`src/rtl/adapter_axi_stream_2_ppfifo.sv`:
```
// AXI-Stream to ping-pong FIFO write-side adapter: claims a free buffer, fills it with
// stream words and releases it on end of packet or when the buffer capacity is reached.
module adapter_axi_stream_2_ppfifo #(
  parameter int unsigned DATA_WIDTH = 32
) (
  input  logic                  clk,
  input  logic                  rst,

  input  logic                  i_axi_valid,
  output logic                  o_axi_ready,
  input  logic [DATA_WIDTH-1:0] i_axi_data,
  input  logic                  i_axi_last,

  input  logic [1:0]            i_write_ready,
  output logic [1:0]            o_write_activate,
  input  logic [23:0]           i_write_size,
  output logic                  o_write_stb,
  output logic [DATA_WIDTH-1:0] o_write_data,

  output logic                  o_busy
);

  typedef enum logic [1:0] {StIdle, StFill, StRelease} state_e;

  state_e                state_q, state_d;
  logic [23:0]           count_q, count_d;
  logic [1:0]            activate_q, activate_d;
  logic                  stb_q, stb_d;
  logic [DATA_WIDTH-1:0] data_q, data_d;

  logic                  axi_ready;
  logic                  xfer;
  logic [23:0]           count_inc;

  assign count_inc = count_q + 24'd1;
  assign xfer      = i_axi_valid && axi_ready;

  // State register; reset abandons any claimed buffer and drops a pending strobe.
  always_ff @(posedge clk) begin
    if (rst) begin
      state_q    <= StIdle;
      count_q    <= '0;
      activate_q <= '0;
      stb_q      <= 1'b0;
      data_q     <= '0;
    end else begin
      state_q    <= state_d;
      count_q    <= count_d;
      activate_q <= activate_d;
      stb_q      <= stb_d;
      data_q     <= data_d;
    end
  end

  always_comb begin
    state_d    = state_q;
    count_d    = count_q;
    activate_d = activate_q;
    stb_d      = 1'b0;
    data_d     = data_q;

    unique case (state_q)
      StIdle: begin
        if (|i_write_ready) begin
          count_d    = '0;
          // Buffer 0 wins when both are available.
          activate_d = i_write_ready[0] ? 2'b01 : 2'b10;
          state_d    = StFill;
        end
      end

      StFill: begin
        if (xfer) begin
          stb_d   = 1'b1;
          data_d  = i_axi_data;
          count_d = count_inc;
          if (i_axi_last || (count_inc == i_write_size)) begin
            state_d = StRelease;
          end
        end else if (count_q >= i_write_size) begin
          // Covers a zero-sized buffer: release without writing anything.
          state_d = StRelease;
        end
      end

      StRelease: begin
        activate_d = 2'b00;
        state_d    = StIdle;
      end

      default: begin
        activate_d = 2'b00;
        state_d    = StIdle;
      end
    endcase
  end

  always_comb begin
    axi_ready = (state_q == StFill) && (count_q < i_write_size);
  end

  assign o_axi_ready      = axi_ready;
  assign o_write_activate = activate_q;
  assign o_write_stb      = stb_q;
  assign o_write_data     = data_q;
  assign o_busy           = (state_q != StIdle);

endmodule
```
`config.mk`:
```
export PLATFORM = ihp-sg13g2
export DESIGN_NAME = adapter_axi_stream_2_ppfifo
export DESIGN_NICKNAME = d
export VERILOG_FILES = /design/src/rtl/adapter_axi_stream_2_ppfifo.sv
export SDC_FILE = /design/constraint.sdc
export NUM_CORES = 1
export LEC_CHECK = 0
export BUFFER_PORTS_ARGS = -buffer_cell sg13g2_buf_4
export CAP_MARGIN = 20
export CORE_MARGIN = 20
export CORE_UTILIZATION = 40
export CTS_CLUSTER_DIAMETER = 60
export DETAILED_ROUTE_END_ITERATION = 12
export GPL_TIMING_DRIVEN = 0
export PLACE_DENSITY_LB_ADDON = 0.3
export SETUP_SLACK_MARGIN = 0.2
export SLEW_MARGIN = 15
export SYNTH_ARGS = -nofsm -noshare
export SYNTH_HDL_FRONTEND = slang
export SYNTH_SLANG_ARGS = --single-unit
```
`constraint.sdc`:
```
create_clock -name clk -period 2.25 [get_ports clk]
set_clock_uncertainty 0.15 [all_clocks]
set_input_delay 0.1125 -clock clk [delete_from_list [all_inputs] [get_ports clk]]
set_output_delay 0.1125 -clock clk [all_outputs]
set_load 0.01 [all_outputs]
```
==> flow_summary.ini, run 1 <==
[status]
status = finished with violations
violations = max-fanout violations

[hold_path]
hp-start = rst
hp-class = in -> reg

[power]
vdd_drop_max_uv = 6130
total_leakage_power_nw = 520
p_total_mw = 2.72
power_density_mw_per_mm2 = 238

[place]
dp_hpwl_mm = 15.3
gp_congestion = 0.573
dpl-instance-area_mm2 = 0.00968
dp.cells = 726
io_buffers = 96

[synth]
synth_area_leader_cell = dfrbpq_1
synth_top_area_share = 0.390
synth-warning-count = 1
post_synth_num_cell_types = 35
synth_area_per_cell_um2 = 14.1
synth_cells = 545
synth-seq-cells = 61
synth_area_mm2 = 0.00767
yosysSeqAreaShare = 0.390
synth_area_leaders = dfrbpq_1, nand2_1, a21oi_1, o21ai_1, nand2b_1
synthFlopType = dfrbpq_1

[cts]
cts.path.max_buffers = 2
clkSinkCount = 61
root_buffer = buf_4
clock_latency_ps = 330
htreeDepth = 4
cts_tree = built
cts_buffers = 17
cts.clk_slew.worst_paths_ps = 30

[die]
die_h_um = 178
taps = 0
initial_utilization = 0.419
io_pins = 99
core_area_mm2 = 0.0183
die_w_um = 178
fp.dieArea_mm2 = 0.0318
rows = 35

[worst_setup_path]
path_max_fanout = 8
startpoint = count_q[0]$_SDFFE_PP0P_
cp.required_ps = 2310
critPathKind = reg -> reg
startpoint_type = register
arrival_ps = 2070
critPathTopFamily = buffers and inverters
rrSetupSlack_ps = 240
path_common_cell = buf_1
rr_startpoint = count_q[0]$_SDFFE_PP0P_
crit_slowest_cell = dfrbpq_1
cp_num_buf_inv = 13
end_kind = register
critPathMaxStageDelay_ps = 190
worstPathCellList = buf_8 -> nand3_1 -> buf_4 -> buf_8 -> buf_8 -> nor2_2 -> nand4_1 -> buf_1 -> buf_1 -> buf_2 -> buf_1 -> buf_1 -> buf_1 -> buf_1 -> buf_1 -> buf_1 -> and2_1 -> o21ai_1 -> o21ai_1

[timing]
setup_violations = 0
worstMarginPinSlew_ps = 238
period_minus_slack_ps = 2010
fmax_mhz = 497
slew_violations = 0
drv_fanout = 1
report.final.hold_viol_count = 0
fin_crit_sh = 0.895
rsz0062_at_grt = yes
timing.hold.ws_ps = 37.6
max_slew_margin = 0.905

[global_routing]
gr-total-overflow = 0
grt_use_total = 0.0875
grt_pass1_wl_mm = 31.7
grt_pass1_vias = 4809
grt_max_degree = 17
antenna_found_initial = 0

[final_layout]
drive_gt1_frac = 0.238
area_delta_synth_final_pct = 48.9
stdcell_area_mm2 = 0.0114
most-common-layout-cells = buf_4, nand2_1, buf_1, tiehi, dfrbpq_1
antenna_cells = 0
instances_no_fill = 828
nNetsFinal = 889
final_common_cell = buf_4

[drt]
vias = 4743
firstDrtPassIters = 5
drcViolationCount = 0
post_drt_via_cell_ratio = 5.73
drtAntennaViolNets = 0
drt_wl_total_mm = 20.7
wl_per_cell_um = 25.0
drt_iter0_markers = 301

[job]
cap_violations = 0
==> stage by stage <==
stage / setup TNS (ps) / util / worst slack [ps]
floorplan: 0 / - / 418
global placement: 0 / 0.519 / 106
detailed placement: -531 / 0.529 / -78.4
CTS: 0 / 0.597 / 204
global route: 0 / 0.624 / 92.2
finish: 0 / 0.624 / 236
==> routing by layer <==
metal / global-route usage / part of all wire / up-vias / routed length [µm]
Metal1: - / - / 2433 / -
Metal2: 0.221 / 0.52 / 2161 / 10800
Metal3: 0.135 / 0.43 / 149 / 8940
Metal4: 0.00544 / 0.046 / 0 / 954
Metal5: 0 / 0 / - / 0
==> sequential cells by signal, summed over array words and instances (netlist names) <==
| name | cells |
|---|---|
| o_write_stb | 1 |
| state_q | 2 |
| count_q | 24 |
| o_write_activate | 2 |
| o_write_data | 32 |
==> cells by family after synthesis <==
group | share of synthesized area
and+or+nand+nor | 0.325
AOI/OAI and AO/OA | 0.152
buffers and inverters | 0.0930
DFF | 0.390
xor gates and xnor gates | 0.0303
muxes | 0.00947
other | 0.000947
==> worst paths after layout <==
| check | end | cells past startpoint |
|---|---|---|
| worst max register to register | count_q[11]$_SDFFE_PP0P_ | 19 |
| worst min register to register | o_write_data[6]$_SDFFE_PP0P_ | 2 |
| worst max-delay path | count_q[11]$_SDFFE_PP0P_ | 19 |
| worst min-delay path | count_q[11]$_SDFFE_PP0P_ | 5 |
==> worst min-delay path: cells and delay by family <==
kind	cells	cell delay, ps
compound gates	2	120
buf+inv	1	110
simple gates	2	130
==> synthesized netlist by cell type (all sizes together), types with 2 or more instances <==
library cell  number
a21o               3
a21oi             61
a221oi             5
a22oi              6
and2              11
and3               5
and4               3
buf               45
dfrbpq            61
inv               22
mux2               4
nand2             84
nand2b            27
nand3             13
nand3b             2
nand4             19
nor2              26
nor2b             17
nor3              28
nor4              11
o21ai             48
or2                9
or3               11
or4                7
xnor2             11
xor2               5
==> area by class of cell <==
type,count,area (µm²)
Timing Repair Buffer,203,2680
Tie cell,61,443
Clock inverter,3,16.3
Multi-Input combinational cell,416,4060
Inverter,22,122
Buffer,45,711
Clock buffer,17,392
Fill cell,945,6870
Sequential cell,61,3000
==> power by group <==
part,switching (mW),total (mW),internal [mW]
clock network,0.335,0.874,0.538
registers,0.00801,1.50,1.49
logic,0.161,0.340,0.179
==> what timing repair did <==
action                                  in CTS  in global routing
pin swaps                                   12                 25
endpoints found under the hold margin       37                  0
endpoints found under the setup margin      50                 49
gates resized for setup                     20                 56
hold buffers                                37                  0
setup buffers                               24                 21
(Power assumes the default switching activity.)
==> inputs of run 2 (changes only) <==
--- a/config.mk
+++ b/config.mk
@@ -7,6 +7,8 @@
 export LEC_CHECK = 0
 export BUFFER_PORTS_ARGS = -buffer_cell sg13g2_buf_4
 export CAP_MARGIN = 20
+export CELL_PAD_IN_SITES_DETAIL_PLACEMENT = 1
+export CELL_PAD_IN_SITES_GLOBAL_PLACEMENT = 1
 export CORE_MARGIN = 20
 export CORE_UTILIZATION = 40
 export CTS_CLUSTER_DIAMETER = 60
==> run 2 against run 1 <==
  * The flow still finishes with violations (max-fanout violations)
  * Clock power grew 3.5%
  * Fmax shrank 5.7%
  * Register-to-register slack lost 120 ps
  * Die area is the same
  * First-iteration DRC count grew 8.6%
  * Cell area grew 1.6%
  * Global-route usage grew 1.5 points
  * Routed wire length grew 32%
  * Critical endpoint is now o_write_data[17]$_SDFFE_PP0P_
  * Total power grew 2.3%
==> flow_summary.ini, run 2 (synthesis gave the netlist of run 1 again) <==
[final_layout]
fillCellCount = 1249
nNetsFinal = 900
antenna_cells = 0
final_common_cell = buf_4
largest_reg_flops = 32
area_delta_synth_final_pct = 51.3
multi_input_area_mm2 = 0.00413
seq_area_mm2 = 0.00300
instances_no_fill = 839
most-common-layout-cells = buf_4, nand2_1, buf_1, tiehi, dfrbpq_1
drive_gt1_frac = 0.257

[worst_setup_path]
cp_num_buf_inv = 6
critPathTopFamily = simple AND/OR/NAND/NOR gates
critPathKind = reg -> reg
cp.required_ps = 2300
end_kind = register
worstPathCellList = buf_8 -> xnor2_1 -> nand3_1 -> or4_1 -> or4_1 -> nand3_1 -> buf_1 -> a21oi_2 -> buf_8 -> buf_1 -> buf_8 -> buf_8 -> nand2_1 -> a21oi_2
crit_slowest_cell = or4_1
critPathMaxStageDelay_ps = 260
startpoint_type = register
arrival_ps = 2190
path_common_cell = buf_8
path_max_fanout = 8

[global_routing]
antenna_found_initial = 0
gr-total-overflow = 0
grt_use_total = 0.103
grt_pass1_vias = 5016
grt_pass1_wl_mm = 36.6
grt_max_degree = 17

[cts]
clock_latency_ps = 330
htreeDepth = 4
cts_tree = built
clkSinkCount = 61
cts.clk_slew.worst_paths_ps = 40
root_buffer = buf_4
cts_buffers = 17
cts.path.max_buffers = 2

[job]
cap_violations = 0

[status]
status = finished with violations
violations = max-fanout violations

[drt]
drcViolationCount = 0
drtAntennaViolNets = 0
post_drt_via_cell_ratio = 6.21
firstDrtPassIters = 4
drt_wl_total_mm = 27.3
drt_iter0_markers = 327
vias = 5211
wl_per_cell_um = 32.6

[timing]
fmax_mhz = 468
drv_fanout = 1
fin_crit_sh = 0.949
setup_violations = 0
period_minus_slack_ps = 2130
max_slew_margin = 0.892
rsz0062_at_grt = yes
report.final.hold_viol_count = 0
slew_violations = 0
fin_tns_setup_ps = 0
worstMarginPinSlew_ps = 272

[die]
rows = 35
initial_utilization = 0.419
die_h_um = 178
die_w_um = 178
taps = 0
core_area_mm2 = 0.0183
io_pins = 99
fp.dieArea_mm2 = 0.0318

[place]
dp.cells = 726
gp_congestion = 0.578
dp_hpwl_mm = 16.8
io_buffers = 96

[power]
total_leakage_power_nw = 418
vdd_drop_max_uv = 4880
power_density_mw_per_mm2 = 240

[hold_path]
hp-class = in -> reg
==> run 2: cell count changes in the layout (fill, tap and decap cells not counted), sizes merged <==
cell / previous run / this run
buf: 228 / 238
dlygate4sd3: 37 / 38
==> run 2: worst min-delay path: stages <==
cell and delay [ps]:
buf_4 60, nand2_1 40, a21oi_1 60, o21ai_1 50
buf_4 110, a221oi_1 50, inv_1 40, a21oi_1 70
==> run 2: through the flow <==
stage	area (µm²)	hold slack [ps]	util	setup WS, ps	total power [mW]
after floorplan	8100	68.3	-	418	1.64
after global placement	9490	133	0.519	84.4	1.77
after detailed placement	9680	137	0.529	-110	1.79
after CTS	11000	111	0.603	202	2.72
after global routing	11600	159	0.634	-19.9	2.86
final	11600	140	0.634	115	2.78
==> run 2: layout make-up <==
class | count | share of cell area
clock buffer | 17 | 0.0338
tie | 61 | 0.0382
clock inverter | 3 | 0.00141
sequential | 61 | 0.259
timing repair buffer | 214 | 0.242
inverter | 22 | 0.0103
multi-input combinational | 416 | 0.356
buffer | 45 | 0.0593
==> run 2: report_power, final <==
| group | switching, mW | internal, mW |
|---|---|---|
| Clock | 0.365 | 0.539 |
| Combinational | 0.184 | 0.187 |
| Sequential | 0.00962 | 1.49 |
| Total | 0.559 | 2.22 |
==> run 2: metal layers <==
| metal | routed length, µm | global-route usage | up-vias |
|---|---|---|---|
| Metal2 | 15300 | 0.278 | 2530 |
| Metal1 | - | - | 2459 |
| Metal5 | 19 | 0 | - |
| Metal4 | 1420 | 0.000573 | 4 |
| Metal3 | 10600 | 0.148 | 218 |
==> run 2: what timing repair did <==
action | CTS | global route
setup endpoints to repair | 54 | 48
hold buffers | 38 | 0
pin swaps | 19 | 25
resized for setup | 24 | 74
setup buffers | 31 | 24
endpoints found under the hold margin | 38 | 0
==> run 2: final timing paths <==
kind | from | endpoint | slack, ps | depth (start not counted)
worst max-delay path | count_q[15]$_SDFFE_PP0P_ | o_write_data[17]$_SDFFE_PP0P_ | 120 | 14
worst min-delay path | i_write_size[23] | count_q[16]$_SDFFE_PP0P_ | 140 | 8
worst max register to register | count_q[15]$_SDFFE_PP0P_ | o_write_data[17]$_SDFFE_PP0P_ | 120 | 14
worst min register to register | o_write_data[2]$_SDFFE_PP0P_ | o_write_data[2]$_SDFFE_PP0P_ | 160 | 2
